==> config.mk <==
export PLATFORM = ihp-sg13g2
export DESIGN_NAME = id_ex_pipe
export DESIGN_NICKNAME = d
export VERILOG_FILES = /design/src/rtl/pipe_pkg.sv /design/src/rtl/pipe_skid_reg.sv /design/src/rtl/id_ex_pipe.sv
export SDC_FILE = /design/constraint.sdc
export NUM_CORES = 1
export LEC_CHECK = 0
export BUFFER_PORTS_ARGS = -buffer_cell sg13g2_buf_1
export CAP_MARGIN = 20
export CORE_MARGIN = 20
export CORE_UTILIZATION = 50
export DETAILED_ROUTE_END_ITERATION = 10
export PLACE_DENSITY = 0.73
export RECOVER_POWER = 100
export SYNTH_ARGS = -nofsm -noshare
export SYNTH_HDL_FRONTEND = slang
export SYNTH_SLANG_ARGS = --single-unit
==> constraint.sdc <==
create_clock -name clock -period 1.87 [get_ports clock]
set_clock_uncertainty 0.1 [all_clocks]
set_input_delay 0.0935 -clock clock [delete_from_list [all_inputs] [get_ports clock]]
set_output_delay 0.0935 -clock clock [all_outputs]
set_load 0.02 [all_outputs]
==> src/rtl/pipe_pkg.sv <==
// Shared definitions for the ID/EX pipeline stage: default field widths,
// the default-width payload layout and the occupancy state encoding.
package pipe_pkg;

  localparam int DATA_W    = 32;
  localparam int IMM_W     = 32;
  localparam int JUMP_W    = 11;
  localparam int REG_W     = 5;
  localparam int PAYLOAD_W = 2 * DATA_W + IMM_W + JUMP_W + 2 * REG_W;

  // Field order matches the packing order used by id_ex_pipe (data_a is the MSBs).
  typedef struct packed {
    logic [DATA_W-1:0] data_a;
    logic [DATA_W-1:0] data_b;
    logic [IMM_W-1:0]  sign_extend;
    logic [JUMP_W-1:0] jump_dest;
    logic [REG_W-1:0]  reg_dest_r_type;
    logic [REG_W-1:0]  reg_dest_l_type;
  } id_ex_payload_t;

  // Occupancy of the skid variant: nothing, main only, main plus skid.
  typedef enum logic [1:0] {
    EMPTY = 2'd0,
    ONE   = 2'd1,
    TWO   = 2'd2
  } state_t;

endpackage

==> src/rtl/pipe_skid_reg.sv <==
// Generic valid/ready register stage with synchronous flush. SKID!=0 builds a
// two-entry stage with a registered in_ready; SKID==0 builds a single entry
// whose in_ready is combinational from out_ready.
module pipe_skid_reg
  import pipe_pkg::*;
#(
  parameter int WIDTH = PAYLOAD_W,
  parameter int SKID  = 1
) (
  input  logic             clock,
  input  logic             reset_n,
  input  logic             in_valid,
  output logic             in_ready,
  input  logic [WIDTH-1:0] in_data,
  input  logic             flush,
  output logic             out_valid,
  input  logic             out_ready,
  output logic [WIDTH-1:0] out_data
);

  generate
    if (SKID != 0) begin : g_skid
      state_t           state_q, state_d;
      logic [WIDTH-1:0] main_q, main_d;
      logic [WIDTH-1:0] skid_q, skid_d;
      logic             in_ready_q, in_ready_d;
      logic             in_fire, out_fire;

      assign in_fire  = in_valid & in_ready_q;
      assign out_fire = (state_q != EMPTY) & out_ready;

      // Next occupancy and register loads; flush empties the stage and freezes the payload.
      always_comb begin
        state_d = state_q;
        main_d  = main_q;
        skid_d  = skid_q;
        case (state_q)
          EMPTY: begin
            if (in_fire) begin
              main_d  = in_data;
              state_d = ONE;
            end
          end
          ONE: begin
            if (in_fire && out_fire) begin
              main_d = in_data;
            end else if (in_fire) begin
              skid_d  = in_data;
              state_d = TWO;
            end else if (out_fire) begin
              state_d = EMPTY;
            end
          end
          TWO: begin
            if (out_fire) begin
              main_d  = skid_q;
              state_d = ONE;
            end
          end
          default: state_d = EMPTY;
        endcase
        if (flush) begin
          state_d = EMPTY;
          main_d  = main_q;
          skid_d  = skid_q;
        end
        in_ready_d = (state_d != TWO);
      end

      // State, payload and in_ready registers; reset clears everything to a NOP.
      always_ff @(posedge clock) begin
        if (!reset_n) begin
          state_q    <= EMPTY;
          main_q     <= '0;
          skid_q     <= '0;
          in_ready_q <= 1'b1;
        end else begin
          state_q    <= state_d;
          main_q     <= main_d;
          skid_q     <= skid_d;
          in_ready_q <= in_ready_d;
        end
      end

      assign in_ready  = in_ready_q;
      assign out_valid = (state_q != EMPTY);
      assign out_data  = main_q;
    end else begin : g_single
      logic             valid_q, valid_d;
      logic [WIDTH-1:0] main_q, main_d;
      logic             in_fire, out_fire;

      assign in_ready = ~valid_q | out_ready;
      assign in_fire  = in_valid & in_ready;
      assign out_fire = valid_q & out_ready;

      // Single-entry update: a new beat replaces the consumed one without a bubble.
      always_comb begin
        valid_d = valid_q;
        main_d  = main_q;
        if (flush) begin
          valid_d = 1'b0;
        end else if (in_fire) begin
          valid_d = 1'b1;
          main_d  = in_data;
        end else if (out_fire) begin
          valid_d = 1'b0;
        end
      end

      // Valid flag and payload register.
      always_ff @(posedge clock) begin
        if (!reset_n) begin
          valid_q <= 1'b0;
          main_q  <= '0;
        end else begin
          valid_q <= valid_d;
          main_q  <= main_d;
        end
      end

      assign out_valid = valid_q;
      assign out_data  = main_q;
    end
  endgenerate

endmodule

==> src/rtl/id_ex_pipe.sv <==
// ID/EX pipeline stage: packs the decode fields into one vector, passes it
// through a valid/ready stage with flush, and unpacks it for execute.
module id_ex_pipe #(
  parameter int DATA_W = pipe_pkg::DATA_W,
  parameter int IMM_W  = pipe_pkg::IMM_W,
  parameter int JUMP_W = pipe_pkg::JUMP_W,
  parameter int REG_W  = pipe_pkg::REG_W,
  parameter int SKID   = 1
) (
  input  logic              clock,
  input  logic              reset_n,
  input  logic              in_valid,
  output logic              in_ready,
  input  logic              flush,
  input  logic [DATA_W-1:0] data_a_in,
  input  logic [DATA_W-1:0] data_b_in,
  input  logic [IMM_W-1:0]  sign_extend_in,
  input  logic [JUMP_W-1:0] jump_dest_in,
  input  logic [REG_W-1:0]  reg_dest_r_type_in,
  input  logic [REG_W-1:0]  reg_dest_l_type_in,
  output logic              out_valid,
  input  logic              out_ready,
  output logic [DATA_W-1:0] data_a_out,
  output logic [DATA_W-1:0] data_b_out,
  output logic [IMM_W-1:0]  sign_extend_out,
  output logic [JUMP_W-1:0] jump_dest_out,
  output logic [REG_W-1:0]  reg_dest_r_type_out,
  output logic [REG_W-1:0]  reg_dest_l_type_out
);

  localparam int PW = 2 * DATA_W + IMM_W + JUMP_W + 2 * REG_W;

  logic [PW-1:0] in_payload;
  logic [PW-1:0] out_payload;

  assign in_payload = {data_a_in, data_b_in, sign_extend_in, jump_dest_in,
                       reg_dest_r_type_in, reg_dest_l_type_in};

  pipe_skid_reg #(
    .WIDTH(PW),
    .SKID (SKID)
  ) u_stage (
    .clock    (clock),
    .reset_n  (reset_n),
    .in_valid (in_valid),
    .in_ready (in_ready),
    .in_data  (in_payload),
    .flush    (flush),
    .out_valid(out_valid),
    .out_ready(out_ready),
    .out_data (out_payload)
  );

  assign {data_a_out, data_b_out, sign_extend_out, jump_dest_out,
          reg_dest_r_type_out, reg_dest_l_type_out} = out_payload;

endmodule
# [Word level (Yosys, flattened, before mapping)]
# Cells that the tools add are included.
[totals] register_bits=237 in_bits=122 out_inout_bits=119 elab_cells=31
[classes] eq_ne=6 muxes=11 n_bitwise=4 n_reduce_logical=6
[op_table] operator="$mux W117" count=3
[op_table] operator="$pmux W117 S3" count=1
[op_table] operator="$mux W2" count=6
[op_table] operator="$ne A2 B1 Y1 const B" count=3
[op_table] operator="$pmux W2 S3" count=1
[op_table] operator="$reduce_and A5 Y1" count=1
[op_table] operator="$reduce_and A4 Y1" count=1
[op_table] operator="$reduce_bool A3 Y1" count=1
[op_table] operator="$and A1 B1 Y1" count=2
[op_table] operator="$eq A2 B1 Y1 const B" count=1
[op_table] operator="$eq A2 B2 Y1 const B" count=1
[op_table] operator="$logic_not A2 Y1" count=1
[op_table] operator="$ne A2 B2 Y1 const B" count=1
[op_table] operator="$not A1 Y1" count=2
[op_table] operator="$reduce_bool A2 Y1" count=1
[op_table] operator="$logic_and A1 B1 Y1" count=1

# [Logic depth before layout (Yosys ltp)]
# Gate-level depths: netlist of the first run.
[depth] word_depth=8 depth_mapped=7 ltp_nobuf=4

# [Worst setup path before layout of the first run]
# Ideal clock, no wire load.
[synth_timing] path_type="register to register" startpoint="register u_stage.g_skid.in_ready_q (netlist: u_stage.in_ready)" endpoint="register u_stage.g_skid.main_q[100] (netlist: u_stage.out_data[100])" setup_time_ns=0.138 arrival_time_ns=0.967 t_required_ns=1.632 setup_slack_ns=0.665 path_stages_with_launch=8 path_buffers=3 synth_period_minus_slack_ns=1.205 cell_sequence="dfrbpq_1 > nand3b_1 > a21oi_2 > o21ai_1 > buf_4 > buf_16 > buf_8 > a221oi_1"
[synth_via] elab_chain_len=4 word_cells_on_any_way=5 classes_between="2 x eq/ne; 1 x bitwise; 2 x reduce/logical"
[synth_lines] element="start, declared" line_no="pipe_skid_reg.sv:26" rtl="logic in_ready_q, in_ready_d;"
[synth_lines] element="start signal, assigned" line_no="pipe_skid_reg.sv:81" rtl="in_ready_q <= in_ready_d;"
[synth_lines] element="$and A1 B1 Y1 (*)" line_no="pipe_skid_reg.sv:29" rtl="assign in_fire = in_valid & in_ready_q;"
[synth_lines] element="$logic_and A1 B1 Y1" line_no="pipe_skid_reg.sv:45" rtl="if (in_fire && out_fire) begin"
[synth_lines] element="$ne A2 B1 Y1 (no line)"
[synth_lines] element="$reduce_and A5 Y1 (no line) (*)"
[synth_lines] element="end signal, assigned" line_no="pipe_skid_reg.sv:79" rtl="main_q <= main_d;"
[synth_lines] element="end, declared" line_no="pipe_skid_reg.sv:24" rtl="logic [WIDTH-1:0] main_q, main_d;"
# Mark *: on every way between the ends. The rest lies on a longest branch, timed or not.
# A chain may end at the register's enable or synchronous reset.

# [Worst setup path after layout of the first run]
[layout_timing] startpoint="input port out_ready" endpoint="register u_stage.g_skid.skid_q[90]"
[layout_via] elab_chain_len=4
[layout_lines] element="start, declared" line_no="id_ex_pipe.sv:22" rtl="input logic out_ready,"
[layout_lines] element="$and A1 B1 Y1" line_no="pipe_skid_reg.sv:30" rtl="assign out_fire = (state_q != EMPTY) & out_ready;"
[layout_lines] element="$logic_and A1 B1 Y1" line_no="pipe_skid_reg.sv:45"
[layout_lines] element="$not A1 Y1 (no line)"
[layout_lines] element="$reduce_and A4 Y1 (no line)"
[layout_lines] element="end signal, assigned" line_no="pipe_skid_reg.sv:80" rtl="skid_q <= skid_d;"
[layout_lines] element="end, declared" line_no="pipe_skid_reg.sv:25" rtl="logic [WIDTH-1:0] skid_q, skid_d;"
# No other way between the ends.

==> flow_summary.ini, run 1 <==
[synth]
synth_xor_area_frac = 0
synth_simple_gate_area_share = 0.0952
synth_cells = 1054
syn_avg_cell_area_um2 = 20.2
synth.distinct_cells = 23
ys_ff_latch = 237
ys_warn_count = 1
synth.area.mux_share = 0.201
synth_area_um2 = 21300
synth_compound_area_frac = 0.0812
synth_comb_area_leader = multiplexers
seq_area_frac_synth = 0.545

[pwr]
power_density_nw_per_um2 = 444
vdd_drop_max_uv = 5180
power_leakage_uw = 0.998

[clocking]
cts_tree = built
insertion_delay_ns = 0.29
numCtsBuffers = 39
clock-sinks = 237
cts_max_level = 3
cts_buffer_depth = 3
cts_root_buf = buf_8
cts_resized = 0
clkTransAtPathRegs_ns = 0.02

[critical_path]
crit_path_start_kind = input pin
critPathRequiredTime_ns = 1.94
max_stage_delay_ns = 0.37
crit_path_end_kind = register
worstSetupPathType = input pin to register
ff2ff_path_depth = 7
cp-endpoint = u_stage.g_skid.skid_q[90]
cp_max_fo = 8
cp-startpoint = out_ready
reg2reg_slack_ns = 0.25
r2r-end = u_stage.out_data[66]
path_cells = dlygate4sd3_1 > buf_1 > nor2b_1 > nand4_1 > buf_1 > buf_1 > buf_1 > mux2_1 > and2_1
crit_top_cell = buf_1
worst_path_max_delay_cell = dlygate4sd3_1
cp_data_arrival_time_ns = 1.70
r2r_start = u_stage.g_skid.state_q[1]

[floorplan]
die_height_um = 247
start_util = 0.517
taps = 0
dieArea_um2 = 60800
ios = 241
core_area_um2 = 41300
rows = 53
die_x_um = 247

[grt]
grt_remaining_overflow = 0
grt_usage = 0.0979
grt_pass1_wl_um = 70200
grt_pass1_vias = 10100
antenna_found_initial = 0
grt_max_degree = 9

[timing]
rsz0062_at_grt = no
finalCriticalPeriod_ns = 1.64
slew_headroom = 0.905
finalSetupTns_ns = 0
worst_pin_slew_ns = 0.238
fmax_mhz = 611
finalSetupViolCount = 0
drv_fanout = 0
finalHoldViolations = 0
fin_crit_sh = 0.875
drv_slew = 0

[cells_and_area]
drive_gt1_frac = 0.0280
fillers = 1870
final_cells = 1747
diodes = 0
finalNetCount = 1868
layout_common_cells = buf_1 (383), dfrbpq_1 (237), tiehi (237)
area_growth_pct = 33.6
layout_commonest_cell = buf_1

[flow_run]
maxCapViolations = 0

[hold_path]
hp-class = input pin to register

[detailed_routing]
wl_per_cell_um = 26.1
drtIter0Drc = 482
route.detailed.drc = 0
drt-vias-per-instance = 5.27
drtAntennaViolNets = 0
vias = 9204
routed_wl_um = 45600
drt-pass1-iter-count = 4

[place]
post-place-cells = 1588
port_buffers = 240
gp_congestion = 0.546
dp_hpwl_um = 34700

[status]
status = completed
[final cells by class]
class	instances	area (um^2)	area share
flip-flops and latches	237	11600	0.407
multi-input cells	603	8040	0.282
repair buffers	506	4780	0.168
tie cells	237	1720	0.0604
clock buffers	42	1690	0.0592
inverters	122	664	0.0233
[Yosys cell counts]
cell type	instances	area [um^2]
dfrbpq_1	237	11600
mux2_1	236	4280
inv_1	122	664
nor2_1	119	864
a221oi_1	117	1700
and2_1	117	1060
buf_1	37	269
buf_2	29	263
buf_4	16	232
buf_8	8	189
nand2_1	3	21.8
or2_1	2	18.1
a21oi_1	1	9.07
a21oi_2	1	14.5
buf_16	1	45.4
nand2b_1	1	9.07
nand3b_1	1	12.7
nand4_1	1	10.9
nor2_2	1	10.9
nor2b_1	1	9.07
o21ai_1	1	9.07
or3_1	1	12.7
tiehi	1	7.26
[repair_timing]
action / in CTS / in global routing
hold buffers: 116 / 1
hold endpoints to repair: 118 / 1
setup buffers: 0 / 0
[how the worst min path moves through the flow]
| stage | endpoint | startpoint | cells past startpoint | slack [ns] |
|---|---|---|---|---|
| CTS | u_stage.g_skid.skid_q[40] | sign_extend_in[19] | 3 | 0.003 |
| global placement | u_stage.out_data[26] | u_stage.out_data[26] | 2 | 0.19 |
| detailed placement | u_stage.out_data[73] | u_stage.out_data[73] | 2 | 0.19 |
| floorplan | u_stage.g_skid.state_q[1] | out_ready | 2 | 0.12 |
| finish | u_stage.g_skid.skid_q[40] | sign_extend_in[19] | 3 | 0.02 |
| global route | u_stage.g_skid.skid_q[40] | sign_extend_in[19] | 3 | 0.01 |
[power by group]
group          switching (uW)  total [uW]  internal [uW]
sequential               73.4        7210           7140
combinational             600        1060            463
clock                    1500        4380           2870
[routing by layer]
layer	vias to the layer above	global-route usage	wire length, um
Metal1	4970	-	-
Metal2	4102	0.246	24600
Metal3	132	0.155	20300
Metal4	0	0.000428	687
Metal5	-	0	0
[logic make-up after synthesis]
logic type	after synthesis
buf+inv	213
other cells	1
mux	236
simple gates	247
flops	237
compound gates	120
[state kept, by name (all words and copies together) (netlist names)]
| signal | flops |
|---|---|
| u_stage.out_data | 117 |
| u_stage.in_ready | 1 |
| u_stage.g_skid.state_q | 2 |
| u_stage.g_skid.skid_q | 117 |
[stage by stage]
stage	util	worst slack, ns	hold WS (ns)	power [uW]	cell area (um^2)
after floorplan	-	0.665	0.118	7830	23000
after detailed placement	0.604	0.338	0.193	8160	24900
after global placement	0.604	0.399	0.190	8140	24900
final	0.691	0.234	0.0233	12700	28500
after CTS	0.691	0.315	0.00292	12700	28500
after global routing	0.691	0.104	0.0122	13000	28500
[worst max-delay path, delay by kind of cell]
kind	cells	cell delay (ns)
buffers and inverters	5	1.10
multiplexers	1	0.18
AND/OR/NAND/NOR	3	0.34
Power figures use the tool's default switching activity.
==> run 2, diff against run 1 <==
--- a/config.mk
+++ b/config.mk
@@ -7,10 +7,9 @@
 export LEC_CHECK = 0
 export BUFFER_PORTS_ARGS = -buffer_cell sg13g2_buf_1
 export CAP_MARGIN = 20
-export CORE_MARGIN = 20
-export CORE_UTILIZATION = 50
+export CORE_UTILIZATION = 60
 export DETAILED_ROUTE_END_ITERATION = 10
-export PLACE_DENSITY = 0.73
+export PLACE_DENSITY = 0.86
 export RECOVER_POWER = 100
 export SYNTH_ARGS = -nofsm -noshare
 export SYNTH_HDL_FRONTEND = slang
==> run 2 against run 1 <==
Clock power about the same. Final area fell by 0.25%. Final cell count down 0.29%. Utilization is 12 points higher. Global-route usage is 3.1 points higher. Die area fell by 18%. First-iteration DRC count rose by 42%. Critical path type is now register to register. Largest power group unchanged.
==> flow_summary.ini, run 2 (synthesized netlist as in run 1, its figures left out) <==
[pwr]
power_density_nw_per_um2 = 446
vdd_drop_max_uv = 5700
power_leakage_uw = 0.647

[detailed_routing]
route.detailed.drc = 0
drtAntennaViolNets = 0
maxUsedRoutingLayer = Metal4
vias = 9991
drt-metal2-wl_um = 26800
wl_metal4_um = 2360
drtIter0Drc = 685
routed_wl_um = 49300
wl_per_cell_um = 28.3
wl_metal3_um = 20100
drt-pass1-iter-count = 5
drt-vias-per-instance = 5.74

[hold_path]
hold_path_depth = 3
hp-class = input pin to register

[timing]
rsz0062_at_grt = no
slew_headroom = 0.848
worst_slack_ns = 0.169
worst_pin_slew_ns = 0.380
drv_slew = 0
finalHoldViolations = 0
finalSetupTns_ns = 0
finalCriticalPeriod_ns = 1.70
fmax_mhz = 588
fin_crit_sh = 0.909
drv_fanout = 0
finalSetupViolCount = 0

[floorplan]
taps = 0
ios = 241
start_util = 0.612
dieArea_um2 = 50000
core_area_um2 = 34900
die_x_um = 224
rows = 49
die_height_um = 224

[cells_and_area]
diodes = 0
final_area_um2 = 28400
layout_common_cells = buf_1 (380), dfrbpq_1 (237), tiehi (237)
finalNetCount = 1863
area_growth_pct = 33.3
drive_gt1_frac = 0.0299
layout_commonest_cell = buf_1

[place]
postPlaceCellArea_um2 = 25000
gp_congestion = 0.550
port_buffers = 240
dp_hpwl_um = 34100
place_ws_ns = 0.169

[critical_path]
max_stage_delay_ns = 0.35
worst_path_max_delay_cell = nand2b_1
ff2ff_path_depth = 6
reg2reg_slack_ns = 0.17
cp_max_fo = 8
crit_cells = 6
path_buf_inv = 2
critical-path-top-delay-family = buffers and inverters
crit_path_start_kind = register
worstSetupPathType = register to register
cp_data_arrival_time_ns = 1.73
path_cells = nand2b_1 > buf_1 > buf_1 > mux2_1 > nor2_1 > a221oi_1
crit_path_end_kind = register
crit_top_cell = buf_1
critPathRequiredTime_ns = 1.90

[clocking]
cts_resized = 0
numCtsBuffers = 39
cts_hold_buf = 107
cts_setup_buffers = 0
clkTransAtPathRegs_ns = 0.03
clock-sinks = 237
cts_max_level = 3
cts_root_buf = buf_8
cts_buffer_depth = 3
cts_tree = built
insertion_delay_ns = 0.29

[flow_run]
maxCapViolations = 0

[status]
status = completed

[grt]
antenna_found_initial = 0
grt_usage = 0.129
grt_remaining_overflow = 0
grt_pass1_vias = 10200
grt_max_degree = 9
grt_pass1_wl_um = 75700
==> run 2: report_power, final <==
| group | internal [uW] | total (uW) | switching [uW] |
|---|---|---|---|
| clock network | 2870 | 4360 | 1490 |
| registers | 7140 | 7230 | 86.3 |
| logic | 458 | 1080 | 624 |
| total | 10500 | 12700 | 2200 |
==> run 2: routing by layer <==
| metal | vias up | GRT usage |
|---|---|---|
| Metal1 | 4978 | - |
| Metal2 | 4663 | 0.338 |
| Metal3 | 350 | 0.188 |
| Metal4 | 0 | 0.00609 |
| Metal5 | - | 0 |
==> run 2: per-stage QoR <==
step	util	power [uW]	hold WS, ns	std cells
floorplan	-	7830	0.118	1290
global placement	0.716	8140	0.189	1587
detailed placement	0.716	8160	0.193	1588
CTS	0.815	12600	0.00106	1737
global route	0.816	13000	0.00166	1742
finish	0.816	12700	0.0206	1742
==> run 2: cell type report <==
class | instances | area (um^2)
Multi-Input combinational cell | 603 | 8040
Inverter | 122 | 664
Tie cell | 237 | 1720
Clock buffer | 42 | 1690
Sequential cell | 237 | 11600
Fill cell | 1153 | 6430
Timing Repair Buffer | 501 | 4700
==> run 2: path summary, 6_finish.rpt <==
check	endpoint	start
worst max-delay path	u_stage.out_data[69]	u_stage.g_skid.state_q[1]
worst min-delay path	u_stage.g_skid.skid_q[115]	data_a_in[30]
worst max register to register	u_stage.out_data[69]	u_stage.g_skid.state_q[1]
worst min register to register	u_stage.out_data[56]	u_stage.out_data[56]
==> run 2: worst reg2reg max path, stage delays in order, from the launching register on <==
cell	delay [ns]
dfrbpq_1	0.22
nand2b_1	0.35
buf_1	0.27
buf_1	0.23
mux2_1	0.18
nor2_1	0.04
a221oi_1	0.16
==> run 3, diff against run 2 <==
==> constraint.sdc (replaced) <==
create_clock -name clock -period 1.87 [get_ports clock]
set_clock_uncertainty 0.1 [all_clocks]
set_input_delay 0.374 -clock clock [delete_from_list [all_inputs] [get_ports clock]]
set_output_delay 0.374 -clock clock [all_outputs]
set_load 0.02 [all_outputs]
==> run 3 against run 2 <==
Register-to-register slack better by 0.04 ns. Final cell count shrank 6.3%. Global-route usage down 1.4 points. Combinational power shrank 16%. Utilization decreased by 5.2 points. Via count fell by 10%. Maximum frequency rose by 2.5%. Clock power about the same. Worst setup slack improved by 0.042 ns.
==> flow_summary.ini, run 3 (synthesized netlist as in run 1, its figures left out) <==
[status]
status = completed

[clocking]
cts_tree = built
clkTransAtPathRegs_ns = 0.02
cts_setup_buffers = 0
cts_root_buf = buf_8
cts_max_level = 3
numCtsBuffers = 39
cts_hold_buf = 0
cts_buffer_depth = 3
cts_resized = 0
clock-sinks = 237
insertion_delay_ns = 0.29

[hold_path]
hold_path_depth = 2
hp-class = register to register
min_to = u_stage.out_data[70]
hold_start = u_stage.out_data[70]

[detailed_routing]
routed_wl_um = 43200
route.detailed.drc = 0
drt-vias-per-instance = 5.49
vias = 8956
drtAntennaViolNets = 0
drtIter0Drc = 490
drt-pass1-iter-count = 4
wl_per_cell_um = 26.4

[critical_path]
r2r_start = u_stage.g_skid.state_q[1]
reg2reg_slack_ns = 0.21
r2r-end = u_stage.out_data[77]
critPathRequiredTime_ns = 1.91
crit_path_end_kind = register
worstSetupPathType = register to register
cp_max_fo = 8
cp_data_arrival_time_ns = 1.70
ff2ff_path_depth = 7
crit_path_start_kind = register

[cells_and_area]
layout_common_cells = buf_1 (381), dfrbpq_1 (237), tiehi (237)
layout_commonest_cell = buf_1
drive_gt1_frac = 0.0325
area_growth_pct = 24.8
regArea_um2 = 11600
finalNetCount = 1753
fillers = 1440
diodes = 0
final_util = 0.763
final_cells = 1632
multiInputGateArea_um2 = 8040

[floorplan]
taps = 0
die_height_um = 224
ios = 241
dieArea_um2 = 50000
die_x_um = 224
start_util = 0.612
rows = 49
core_area_um2 = 34900

[flow_run]
maxCapViolations = 0

[timing]
worst_pin_slew_ns = 0.303
fin_crit_sh = 0.887
worst_slack_ns = 0.211
drv_slew = 0
finalSetupViolCount = 0
fmax_mhz = 603
rsz0062_at_grt = no
drv_fanout = 0
finalCriticalPeriod_ns = 1.66
slew_headroom = 0.879
finalSetupTns_ns = 0
finalHoldViolations = 0

[grt]
grt_pass1_vias = 9556
grt_max_degree = 9
grt_usage = 0.114
grt_remaining_overflow = 0
antenna_found_initial = 0
grt_pass1_wl_um = 67400

[place]
gp_congestion = 0.560
port_buffers = 240
post-place-cells = 1590
place_ws_ns = 0.0676
dp_hpwl_um = 34700

[pwr]
power_density_nw_per_um2 = 468
vdd_drop_max_uv = 6290
power_leakage_uw = 0.690
==> run 3: power breakdown <==
group | switching, uW | internal (uW)
clock network | 1460 | 2870
logic | 573 | 337
registers | 85.8 | 7140
total | 2120 | 10300
==> run 3: layout make-up <==
type	count	share of cell area
clock buffer	42	0.0634
timing repair buffer	391	0.108
sequential	237	0.436
multi-input combinational	603	0.302
inverter	122	0.0250
tie	237	0.0646
==> run 3: through the flow <==
step	cell area [um^2]	power [uW]	hold slack, ns
2_1_floorplan	23000	7830	0.242
3_3_place_gp	25000	8150	0.189
3_5_place_dp	25000	8180	0.195
4_1_cts	26700	12500	0.202
5_1_grt	26600	12800	0.222
6_report	26600	12500	0.201
==> run 3: layer usage <==
layer	wire [um]	GRT usage
Metal5	3	0
Metal3	18700	0.176
Metal4	1250	0.00252
Metal2	23200	0.292
==> run 3: critical path, cell delays in order (launching register included) <==
cell and delay (ns):
dfrbpq_1 0.21, nand3b_1 0.23, nor2_1 0.16, o21ai_1 0.21, buf_2 0.13, buf_1 0.14
buf_1 0.15, a221oi_1 0.17
==> run 3: worst max-delay path by stage <==
| stage | depth (start not counted) | startpoint | slack [ns] | end |
|---|---|---|---|---|
| 3_3_place_gp | 7 | in_valid | 0.22 | u_stage.out_data[61] |
| 6_report | 7 | u_stage.g_skid.state_q[1] | 0.21 | u_stage.out_data[77] |
| 3_5_place_dp | 8 | in_valid | 0.07 | u_stage.out_data[81] |
| 2_1_floorplan | 7 | in_valid | 0.57 | u_stage.out_data[100] |
| 5_1_grt | 7 | u_stage.g_skid.state_q[1] | 0.10 | u_stage.out_data[77] |
| 4_1_cts | 7 | u_stage.g_skid.state_q[1] | 0.24 | u_stage.out_data[81] |
